`src/rtl/irq_ctrl.sv`:
```
`default_nettype none
// ============================================================================
// Module   : irq_ctrl
// Purpose  : Interrupt controller. Collects N_SRC interrupt sources, latches
//            them into a pending register (edge or level mode per source),
//            arbitrates among enabled pending sources and presents one at a
//            time to the CPU as a one-hot HWInt vector. The vector is held
//            until the CPU acknowledges it. The controller then waits for
//            eret before presenting the next source (no nesting).
//            Software configuration and status are reached through a small
//            memory-mapped register file.
// Config   : IRQ_RR_EN defined   -> round-robin arbitration. The search
//                                   starts one past the last acknowledged id.
//            IRQ_RR_EN undefined -> fixed priority, lowest index wins.
// Ports    : clk      - system clock, all state on the rising edge
//            reset    - asynchronous reset, active low
//            irq_in   - raw interrupt source lines (synchronous to clk)
//            addr     - register select (byte address bits [3:2])
//                       0 ENABLE (RW), 1 PENDING (RO / W1C),
//                       2 EDGE (RW, 1 = rising edge), 3 STATUS (RO)
//            we       - register write strobe
//            wdata    - register write data
//            rdata    - register read data, combinational from addr
//            int_out  - one-hot presented interrupt to the CPU
//            int_id   - id of the presented / in-service source
//            int_ack  - CPU took the exception (one-cycle pulse)
//            eret     - CPU executed eret (one-cycle pulse)
// Revision : 1.0 - initial release
// ============================================================================
module irq_ctrl #(
    parameter int N_SRC = 6,
    parameter int ID_W  = 3
) (
    input  logic             clk,
    input  logic             reset,
    input  logic [N_SRC-1:0] irq_in,
    input  logic [1:0]       addr,
    input  logic             we,
    input  logic [31:0]      wdata,
    output logic [31:0]      rdata,
    output logic [N_SRC-1:0] int_out,
    output logic [ID_W-1:0]  int_id,
    input  logic             int_ack,
    input  logic             eret
);

    localparam logic [1:0] ST_IDLE = 2'd0;
    localparam logic [1:0] ST_REQ  = 2'd1;
    localparam logic [1:0] ST_SVC  = 2'd2;

    localparam logic [1:0] A_ENABLE  = 2'd0;
    localparam logic [1:0] A_PENDING = 2'd1;
    localparam logic [1:0] A_EDGE    = 2'd2;
    localparam logic [1:0] A_STATUS  = 2'd3;

    localparam logic [N_SRC-1:0] ONE_HOT0 = {{(N_SRC-1){1'b0}}, 1'b1};

    // Architectural state
    logic [N_SRC-1:0] enable;
    logic [N_SRC-1:0] edge_mode;
    logic [N_SRC-1:0] pending;
    logic [N_SRC-1:0] irq_prev;
    logic [1:0]       state;

    // Next-state / combinational helpers
    logic [N_SRC-1:0] set_vec;
    logic [N_SRC-1:0] clr_vec;
    logic [N_SRC-1:0] pending_nxt;
    logic [N_SRC-1:0] enable_nxt;
    logic [N_SRC-1:0] edge_nxt;
    logic [N_SRC-1:0] cand;
    logic [N_SRC-1:0] id_onehot;
    logic [ID_W-1:0]  winner;
    logic             found;
    logic             ack_take;
    logic             withdraw;
    logic             wr_enable;
    logic             wr_pending;
    logic             wr_edge;

    // Only the low N_SRC bits of wdata carry register content.
    logic unused_wdata;
    assign unused_wdata = ^wdata[31:N_SRC];

    assign wr_enable  = we && (addr == A_ENABLE);
    assign wr_pending = we && (addr == A_PENDING);
    assign wr_edge    = we && (addr == A_EDGE);

    assign id_onehot = ONE_HOT0 << int_id;
    assign ack_take  = (state == ST_REQ) && int_ack;

    // Edge-mode sources set on a rising edge, level-mode sources while high.
    assign set_vec = irq_in & (~edge_mode | ~irq_prev);

    // W1C clears and the acknowledge clear; a coincident set overrides both.
    assign clr_vec = (wr_pending ? wdata[N_SRC-1:0] : '0) |
                     (ack_take ? id_onehot : '0);

    assign pending_nxt = set_vec | (pending & ~clr_vec);
    assign enable_nxt  = wr_enable ? wdata[N_SRC-1:0] : enable;
    assign edge_nxt    = wr_edge ? wdata[N_SRC-1:0] : edge_mode;

    // Arbitration uses the registered (pre-write) values.
    assign cand = pending & enable;

    // The presented request is withdrawn as soon as this cycle's update
    // removes it from the candidate set, so int_out drops on the next edge.
    assign withdraw = ~|(id_onehot & enable_nxt & pending_nxt);

`ifdef IRQ_RR_EN
    localparam int CW = ID_W + 1;

    logic [ID_W-1:0] rr_ptr;

    // Search order: rr_ptr+1, rr_ptr+2, ... wrapping modulo N_SRC.
    // The sum never reaches 2*N_SRC, so a single subtraction wraps it.
    always_comb begin
        logic [CW-1:0] idx;
        winner = '0;
        found  = 1'b0;
        idx    = '0;
        for (int k = 1; k <= N_SRC; k++) begin
            idx = {1'b0, rr_ptr} + CW'(k);
            if (idx >= CW'(N_SRC)) begin
                idx = idx - CW'(N_SRC);
            end
            if (!found && cand[idx[ID_W-1:0]]) begin
                winner = idx[ID_W-1:0];
                found  = 1'b1;
            end
        end
    end

    always_ff @(posedge clk or negedge reset) begin
        if (!reset) begin
            rr_ptr <= '0;
        end else if (ack_take) begin
            rr_ptr <= int_id;
        end
    end
`else
    // Descending scan so the lowest pending index is the last assignment.
    always_comb begin
        winner = '0;
        found  = 1'b0;
        for (int i = N_SRC - 1; i >= 0; i--) begin
            if (cand[i]) begin
                winner = ID_W'(i);
                found  = 1'b1;
            end
        end
    end
`endif

    always_ff @(posedge clk or negedge reset) begin
        if (!reset) begin
            enable    <= '0;
            edge_mode <= '0;
            pending   <= '0;
            irq_prev  <= '0;
            int_out   <= '0;
            int_id    <= '0;
            state     <= ST_IDLE;
        end else begin
            enable    <= enable_nxt;
            edge_mode <= edge_nxt;
            pending   <= pending_nxt;
            irq_prev  <= irq_in;

            case (state)
                ST_IDLE: begin
                    if (found) begin
                        int_id  <= winner;
                        int_out <= ONE_HOT0 << winner;
                        state   <= ST_REQ;
                    end
                end
                ST_REQ: begin
                    // Acknowledge takes precedence over a coincident withdraw.
                    if (int_ack) begin
                        int_out <= '0;
                        state   <= ST_SVC;
                    end else if (withdraw) begin
                        int_out <= '0;
                        state   <= ST_IDLE;
                    end
                end
                ST_SVC: begin
                    // int_id keeps the in-service id until the next decision.
                    if (eret) begin
                        state <= ST_IDLE;
                    end
                end
                default: begin
                    int_out <= '0;
                    state   <= ST_IDLE;
                end
            endcase
        end
    end

    always_comb begin
        rdata = '0;
        case (addr)
            A_ENABLE:  rdata[N_SRC-1:0] = enable;
            A_PENDING: rdata[N_SRC-1:0] = pending;
            A_EDGE:    rdata[N_SRC-1:0] = edge_mode;
            A_STATUS: begin
                rdata[9:8]      = state;
                rdata[ID_W-1:0] = int_id;
            end
            default:   rdata = '0;
        endcase
    end

endmodule
`default_nettype wire
```
`config.mk`:
```
export PLATFORM = ihp-sg13g2
export DESIGN_NAME = irq_ctrl
export DESIGN_NICKNAME = d
export VERILOG_FILES = /design/src/rtl/irq_ctrl.sv
export SDC_FILE = /design/constraint.sdc
export NUM_CORES = 1
export LEC_CHECK = 0
export BUFFER_PORTS_ARGS = -buffer_cell sg13g2_buf_2
export CAP_MARGIN = 20
export CORE_MARGIN = 17
export CORE_UTILIZATION = 30
export DETAILED_ROUTE_END_ITERATION = 8
export PLACE_DENSITY = 0.58
export SKIP_LAST_GASP = 1
export SYNTH_ARGS = -nofsm -noshare
export SYNTH_HDL_FRONTEND = slang
export SYNTH_SLANG_ARGS = --single-unit
```
`constraint.sdc`:
```
create_clock -name clk -period 1.7 [get_ports clk]
set_clock_uncertainty 0.15 [all_clocks]
set_input_delay 0.085 -clock clk [delete_from_list [all_inputs] [get_ports clk]]
set_output_delay 0.085 -clock clk [all_outputs]
set_load 0.02 [all_outputs]
```
==> results.toml, run 1 <==
[clocking]
clock-sinks = 35
cts_setup_buffers = 0
cts_tree = "built"
cts_inserted_buffers = 9
cts_buffer_depth = 2
htree_levels = 3
clk_latency_ns = 0.23
cts.clk_slew.worst_paths_ns = 0.04
cts-root-buf = "buf_4"

[drt]
dr_total_vias = 1825
ant_nets = 0
wirelength_um = 8180
avgRoutedWirePerCell_um = 25.7
drt_first_pass_iters = 4
drc_errors = 0
viasPerCell = 5.74
drtIter0Drc = 83

[cells_and_area]
multi_input_area_um2 = 1550
final_cell_area_um2 = 4360
syn2layout_area_growth_pct = 20.2
final_cells = 318
fillers = 779
drive_gt1_share_pct = 14.8
n_antenna_cell = 0
seq_area_um2 = 1710
nNetsFinal = 360

[hold_path]
hp-class = "primary input to flop"
hold_start = "int_ack"
worstHoldEndpoint = "state[1]"
holdPathStages = 3

[critical_path]
r2r_slack_ns = 0.28
reg2reg_from = "state[1]"
cp-start-kind = "flop"
path_class = "flop to flop"
reg2reg_to = "int_out[3]"
crit_required_ns = 1.65
endpoint_kind = "flop"
cp_max_fo = 8
setup.worst_path.start = "state[1]"
reg2reg_depth = 7
cp.arrival_ns = 1.37

[power_and_ir_drop]
peakVddDrop_mv = 4.00
p_leak_nw = 466
power.share.clock_pct = 15.8
swShare_pct = 29.3
p_seq_share_pct = 55.2
power_switching_mw = 0.756
power_frac_comb_pct = 29.0
finalPower_mw = 2.58
p_int_mw = 1.82
power_density_nw_per_um2 = 591

[floorplan]
start_util_pct = 31.3
taps = 0
die_w_um = 144
io_pins = 86
dieHeight_um = 144
rows = 28
die_area_um2 = 20700
core-area_um2 = 11600

[timing]
drv_fanout = 0
finalHoldViolations = 0
fmax_ghz = 0.706
hold_slack_ns = 0.00924
setup_viol = 0
fin_tns_setup_ns = 0
rsz0062_at_grt = "no"
maxSlewViolCount = 0
min_period_over_period_pct = 83.3
relSlewSlack_pct = 86.1
period_needed_ns = 1.42
worst_pin_slew_ns = 0.348

[global_routing]
antenna_found_initial = 0
grt_max_degree = 9
grt-ovfl-total = 0
grt_usage_pct = 5.66
grt_pass1_vias = 1953
grt_first_pass_wirelength_um = 12600

[run_status]
status = "finished, final reports clean"

[yosys]
yosys_warnings = 1
netlist_area_um2 = 3630
synth_seq_cells = 35
yosysUniqueCellTypes = 26
synth_cells = 248
syn_avg_cell_area_um2 = 14.6
ys_seq_area_share_pct = 47.3

[placement]
io_buffers = 35
postPlaceCellArea_um2 = 3980
finalWeightedCongestion = 0.514
dp.cells = 290
dp_hpwl_um = 6410

[flow_run]
drv_cap = 0
[per-layer routing]
metal / part of all wire [%] / track usage, % / up-vias / routed length, µm
Metal5: 0 / 0 / - / 0
Metal4: 2.7 / 0.0905 / 0 / 222
Metal3: 48 / 9.35 / 39 / 3890
Metal2: 50 / 13.7 / 815 / 4070
Metal1: - / - / 971 / -
[worst max-delay path by stage]
stage                             to  cells past startpoint
after global placement      state[0]                      8
after detailed placement  int_out[2]                      8
after floorplan           int_out[5]                      8
after global routing      int_out[3]                      7
final                     int_out[3]                      7
after CTS                 int_out[1]                      7
[sequential cells by signal (all words and copies together), names as in the netlist]
register and cells:
irq_prev 6, edge_mode 6, int_out 6, pending 6
state 2, enable 6, int_id 3
[cell usage after synthesis (all sizes together)]
| cell | number | area, µm² |
|---|---|---|
| nand3 | 9 | 81.6 |
| o21ai | 41 | 372 |
| or2 | 2 | 18.1 |
| buf | 33 | 279 |
| mux4 | 3 | 114 |
| inv | 14 | 76.2 |
| and4 | 1 | 14.5 |
| nand3b | 2 | 25.4 |
| nand2b | 2 | 18.1 |
| nor2 | 9 | 65.3 |
| tielo | 1 | 7.26 |
| nor3 | 2 | 18.1 |
| a22oi | 11 | 119 |
| a21oi | 16 | 145 |
| nor2b | 7 | 67.1 |
| and2 | 6 | 54.4 |
| nor4 | 3 | 32.7 |
| nand2 | 46 | 334 |
| mux2 | 1 | 18.1 |
| dfrbpq | 35 | 1710 |
| and3 | 3 | 38.1 |
| or4 | 1 | 14.5 |
[worst max-delay path: stages, from the launching register on]
cell and delay, ns:
dfrbpq_1 0.22, nor2b_1 0.11, and2_1 0.14, buf_8 0.10, o21ai_1 0.08, a22oi_1 0.15, and3_1 0.25, o21ai_1 0.10
[cells in the final DEF, fill, tap and decap left out]
| master | Yosys | layout |
|---|---|---|
| a21oi_1 | 16 | 16 |
| a22oi_1 | 11 | 11 |
| and2_1 | 6 | 6 |
| and3_1 | 3 | 3 |
| and4_1 | 1 | 1 |
| buf_1 | 28 | 15 |
| buf_2 | 1 | 36 |
| buf_4 | 3 | 9 |
| buf_8 | 1 | 1 |
| dfrbpq_1 | 35 | 35 |
| dlygate4sd3_1 | 0 | 14 |
| inv_1 | 14 | 19 |
| mux2_1 | 1 | 1 |
| mux4_1 | 3 | 3 |
| nand2_1 | 46 | 46 |
| nand2b_1 | 2 | 2 |
| nand3_1 | 9 | 9 |
| nand3b_1 | 2 | 2 |
| nor2_1 | 9 | 9 |
| nor2b_1 | 6 | 6 |
| nor2b_2 | 1 | 1 |
| nor3_1 | 2 | 2 |
| nor4_1 | 3 | 3 |
| o21ai_1 | 41 | 41 |
| or2_1 | 2 | 2 |
| or4_1 | 1 | 1 |
| tielo | 1 | 24 |
[per-stage QoR]
step	util (%)	setup slack (ns)
4_1_cts	37.7	0.266
3_3_place_gp	34.3	0.205
6_report	37.7	0.284
5_1_grt	37.7	0.171
3_5_place_dp	34.3	0.223
2_1_floorplan	-	0.420
[area by class of cell]
| cell class | instances | area share, % |
|---|---|---|
| clock inverters | 5 | 0.624 |
| tie cells | 24 | 3.99 |
| inverters | 14 | 1.75 |
| flip-flops and latches | 35 | 39.3 |
| multi-input cells | 165 | 35.6 |
| clock buffers | 9 | 3.00 |
| repair buffers | 66 | 15.8 |
[power by group through the flow]
stage               clock (mW)  combinational [mW]  sequential, mW
floorplan                    0               0.479            1.44
global placement             0               0.727            1.44
detailed placement           0               0.727            1.44
CTS                      0.422               0.754            1.42
global route             0.460               0.840            1.45
finish                   0.407               0.748            1.42
[logic make-up (layout without fill, tap and decap cells)]
family,Yosys count,after routing,share of synthesized area (%)
flip-flops,35,35,47.3
buffers and inverters,47,94,9.80
other,1,24,0.200
AND/OR/NAND/NOR,93,93,21.6
AO/OA/AOI/OAI,68,68,17.5
multiplexers,4,4,3.65
[what timing repair did]
action	in CTS	in global routing
endpoints found under the hold margin	29	0
resized for setup	0	0
hold buffers	14	0
endpoints found under the setup margin	0	0
Note: power is estimated with default switching activity, not from simulation.
==> run 2, diff against run 1 <==
clock period = 1.5 ns   (was 1.7 ns; I/O delays follow)
==> results.toml, run 2 (synthesis results as in run 1) <==
[critical_path]
cp_max_fo = 6
crit_required_ns = 1.44
cp.arrival_ns = 1.34
reg2reg_depth = 7
cp-start-kind = "primary input"
endpoint_kind = "flop"
path_class = "primary input to flop"
r2r_slack_ns = 0.13

[clocking]
cts_tree = "built"
cts_inserted_buffers = 9
cts.clk_slew.worst_paths_ns = 0.04
cts-root-buf = "buf_4"
clock-sinks = 35
htree_levels = 3
clk_latency_ns = 0.23
post_cts_resized = 0
cts_buffer_depth = 2

[power_and_ir_drop]
p_seq_share_pct = 54.3
finalPower_mw = 2.96
p_int_mw = 2.09
power_frac_comb_pct = 29.9
swShare_pct = 29.5
power_density_nw_per_um2 = 655
p_leak_nw = 461
power_switching_mw = 0.874
power.share.clock_pct = 15.7
peakVddDrop_mv = 9.00

[timing]
finalHoldViolations = 0
relSlewSlack_pct = 90.1
worst_pin_slew_ns = 0.247
period_needed_ns = 1.40
drv_fanout = 0
setup_viol = 0
min_period_over_period_pct = 93.2
worst_slack_ns = 0.102
rsz0062_at_grt = "no"
maxSlewViolCount = 0
fin_tns_setup_ns = 0
fmax_ghz = 0.716

[cells_and_area]
nNetsFinal = 375
layout_common_cells = "nand2_1, o21ai_1, buf_2"
final_cell_area_um2 = 4520
final_common_cell = "nand2_1"
syn2layout_area_growth_pct = 24.6
drive_gt1_share_pct = 15.0
n_antenna_cell = 0

[floorplan]
die_w_um = 144
taps = 0
die_area_um2 = 20700
rows = 28
dieHeight_um = 144
io_pins = 86
core-area_um2 = 11600
start_util_pct = 31.3

[global_routing]
grt_max_degree = 9
antenna_found_initial = 0
grt_usage_pct = 5.83
grt-ovfl-total = 0
grt_first_pass_wirelength_um = 13100
grt_pass1_vias = 2025

[drt]
drt_first_pass_iters = 4
dr_total_vias = 1917
avgRoutedWirePerCell_um = 25.3
viasPerCell = 5.76
drtIter0Drc = 112
ant_nets = 0
wirelength_um = 8410
drc_errors = 0

[placement]
io_buffers = 35
place_ws_ns = 0.0760
postPlaceCellArea_um2 = 4040
dp_hpwl_um = 6630
finalWeightedCongestion = 0.510

[flow_run]
drv_cap = 0

[run_status]
status = "finished, final reports clean"

[hold_path]
hp-class = "primary input to flop"
holdPathStages = 4
[run 2: cell count changes in the layout (fill, tap and decap cells not counted), sizes merged]
cell,change
buf,+10
dlygate4sd3,+5
[run 2: stage by stage]
stage / cells / hold WS, ns / util (%)
after floorplan: 271 / -0.0428 / -
after global placement: 298 / 0.0227 / 34.8
after detailed placement: 298 / 0.0232 / 34.8
after CTS: 331 / 0.0316 / 38.9
after global routing: 333 / 0.0875 / 39.0
final: 333 / 0.0858 / 39.0
[run 2: what timing repair did]
action                     CTS  global route
setup endpoints to repair    0             6
setup buffers                0             2
hold buffers                19             0
hold endpoints to repair    28             0
[run 2: worst max-delay path: stages]
cell and delay, ns:
buf_2 0.07, dlygate4sd3_1 0.38, nor2b_2 0.06, buf_2 0.11
nand3_1 0.12, a21oi_1 0.10, a22oi_1 0.11, and3_1 0.18
o21ai_1 0.12
[run 2: cell type report]
type / count / area, µm²
repair buffers: 81 / 847
clock inverters: 5 / 27.2
flip-flops and latches: 35 / 1710
inverters: 14 / 76.2
fillers: 758 / 7060
tie cells: 24 / 174
multi-input cells: 165 / 1550
clock buffers: 9 / 131
[run 2: final timing paths]
kind	startpoint	to
min reg2reg	edge_mode[5]	edge_mode[5]
min	addr[1]	enable[4]
max	addr[0]	int_out[1]
min in group asynchronous	reset	edge_mode[4]
max in group asynchronous	reset	pending[1]
max reg2reg	state[0]	int_out[1]
[run 2: power groups by stage]
stage / logic [mW] / registers (mW) / clock network [mW]
3_3_place_gp: 0.849 / 1.63 / 0
6_report: 0.886 / 1.61 / 0.466
5_1_grt: 0.996 / 1.63 / 0.507
2_1_floorplan: 0.542 / 1.64 / 0
3_5_place_dp: 0.857 / 1.63 / 0
4_1_cts: 0.891 / 1.61 / 0.474
[run 2: metal layers]
metal,wire (µm),global-route usage (%)
Metal3,3930,9.87
Metal4,379,0.226
Metal5,0,0
Metal2,4100,13.6
==> run 3, diff against run 2 <==
PLACE_DENSITY = 0.6   (was 0.58)
clock period = 1.14 ns   (was 1.5 ns; I/O delays follow)
==> results.toml, run 3 (synthesis results as in run 1) <==
[timing]
relSlewSlack_pct = 90.5
setup_viol = 8
rsz0062_at_grt = "yes"
drv_fanout = 0
period_needed_ns = 1.26
worst_slack_ns = -0.122
maxSlewViolCount = 0
worst_pin_slew_ns = 0.239
hold_slack_ns = 0.0313
min_period_over_period_pct = 111
fin_tns_setup_ns = -0.796
finalHoldViolations = 0
fmax_ghz = 0.792

[power_and_ir_drop]
finalPower_mw = 4.20
p_int_mw = 2.95
power_switching_mw = 1.24
power.share.clock_pct = 15.1
swShare_pct = 29.7
peakVddDrop_mv = 11.0
p_leak_nw = 442
power_density_nw_per_um2 = 864
power_frac_comb_pct = 34.1
p_seq_share_pct = 50.8

[critical_path]
r2r_slack_ns = -0.12
path_cells = "nor2b_2 > and2_2 > buf_8 > o21ai_1 > a22oi_1 > and3_2 > o21ai_1"
cp_max_fo = 6
crit_required_ns = 1.10
slowest_delay_ns = 0.23
path_common_cell = "o21ai_1"
crit_buf_inv = 1
cp_top_family = "simple AND/OR/NAND/NOR gates"
cp.arrival_ns = 1.22
slowest_stage = "and3_2"
path_class = "flop to flop"
endpoint_kind = "flop"
cp-start-kind = "flop"
reg2reg_from = "state[0]"
reg2reg_depth = 7
reg2reg_to = "int_out[1]"

[cells_and_area]
fillers = 750
syn2layout_area_growth_pct = 33.9
final_common_cell = "buf_1"
layout_common_cells = "buf_1, nand2_1, buf_2"
n_antenna_cell = 0
nNetsFinal = 415
seq_area_um2 = 1740
final_cell_area_um2 = 4860
drive_gt1_share_pct = 20.3
multi_input_area_um2 = 1560

[clocking]
cts_inserted_buffers = 9
cts-root-buf = "buf_4"
cts.clk_slew.worst_paths_ns = 0.05
clock-sinks = 35
cts_tree = "built"
cts_buffer_depth = 2
clk_latency_ns = 0.23
htree_levels = 3

[floorplan]
dieHeight_um = 144
start_util_pct = 31.3
taps = 0
core-area_um2 = 11600
rows = 28
die_area_um2 = 20700
io_pins = 86
die_w_um = 144

[global_routing]
grt_usage_pct = 6.15
grt_first_pass_wirelength_um = 13800
grt_pass1_vias = 2116
grt_max_degree = 9
grt-ovfl-total = 0
antenna_found_initial = 0

[flow_run]
drv_cap = 0

[drt]
wirelength_um = 9200
drtIter0Drc = 129
avgRoutedWirePerCell_um = 24.5
dr_total_vias = 2041
viasPerCell = 5.44
drc_errors = 0
ant_nets = 0
drt_first_pass_iters = 4

[placement]
dp_hpwl_um = 7190
finalWeightedCongestion = 0.524
io_buffers = 35
postPlaceCellArea_um2 = 4320

[hold_path]
hp-class = "primary input to flop"
worstHoldEndpoint = "enable[5]"
hold_start = "we"
holdPathStages = 4

[run_status]
status = "finished with violations"
failed_checks = "negative setup slack"
[run 3: changes by cell type in the layout (fill, tap and decap cells not counted), sizes merged]
cell,previous run,this run
dlygate4sd3,19,14
buf,71,118
[run 3: worst max-delay path by stage]
stage                             to      from  cells after the start
after global placement    int_out[2]   addr[1]                      8
after CTS                 int_out[1]  state[0]                      7
final                     int_out[1]  state[0]                      7
after floorplan           int_out[5]  state[0]                      8
after global routing      int_out[3]  state[0]                      7
after detailed placement  int_out[4]   addr[1]                      8
[run 3: area by class of cell]
class	instances	share of cell area, %
sequential	35	35.8
multi-input combinational	165	32.2
timing repair buffer	121	23.3
tie	24	3.59
clock buffer	11	2.99
inverter	14	1.61
clock inverter	5	0.560
[run 3: stage by stage]
| step | util [%] | cells | setup slack (ns) |
|---|---|---|---|
| after floorplan | - | 271 | -0.0490 |
| after global placement | 37.3 | 336 | -0.153 |
| after detailed placement | 37.3 | 336 | -0.192 |
| after CTS | 40.9 | 367 | -0.0853 |
| after global routing | 41.9 | 375 | -0.171 |
| final | 41.9 | 375 | -0.122 |
[run 3: what timing repair did]
| action | 4_1_cts | 5_1_grt |
|---|---|---|
| endpoints found under the setup margin | 7 | 15 |
| gates resized for setup | 1 | 21 |
| hold endpoints to repair | 28 | 0 |
| setup buffers | 1 | 9 |
| pin swaps | 1 | 11 |
| hold buffers | 14 | 0 |
[run 3: tightest hold or removal path, cell delays in order]
cell,delay (ns)
buf_2,0.07
nor2b_2,0.13
nand3_1,0.08
nand2_1,0.05
[run 3: metal layers]
| layer | vias to the layer above | GRT usage, % | wire length, µm |
|---|---|---|---|
| Metal1 | 1079 | - | - |
| Metal2 | 916 | 15.5 | 4900 |
| Metal3 | 44 | 9.51 | 3930 |
| Metal4 | 2 | 0.317 | 345 |
| Metal5 | - | 0 | 24 |
[run 3: power groups by stage]
stage          clock network, mW  logic [mW]  registers (mW)
4_1_cts                    0.644        1.34            2.11
5_1_grt                    0.699        1.58            2.16
2_1_floorplan                  0       0.787            2.16
3_5_place_dp                   0        1.29            2.13
6_report                   0.635        1.43            2.13
3_3_place_gp                   0        1.27            2.13
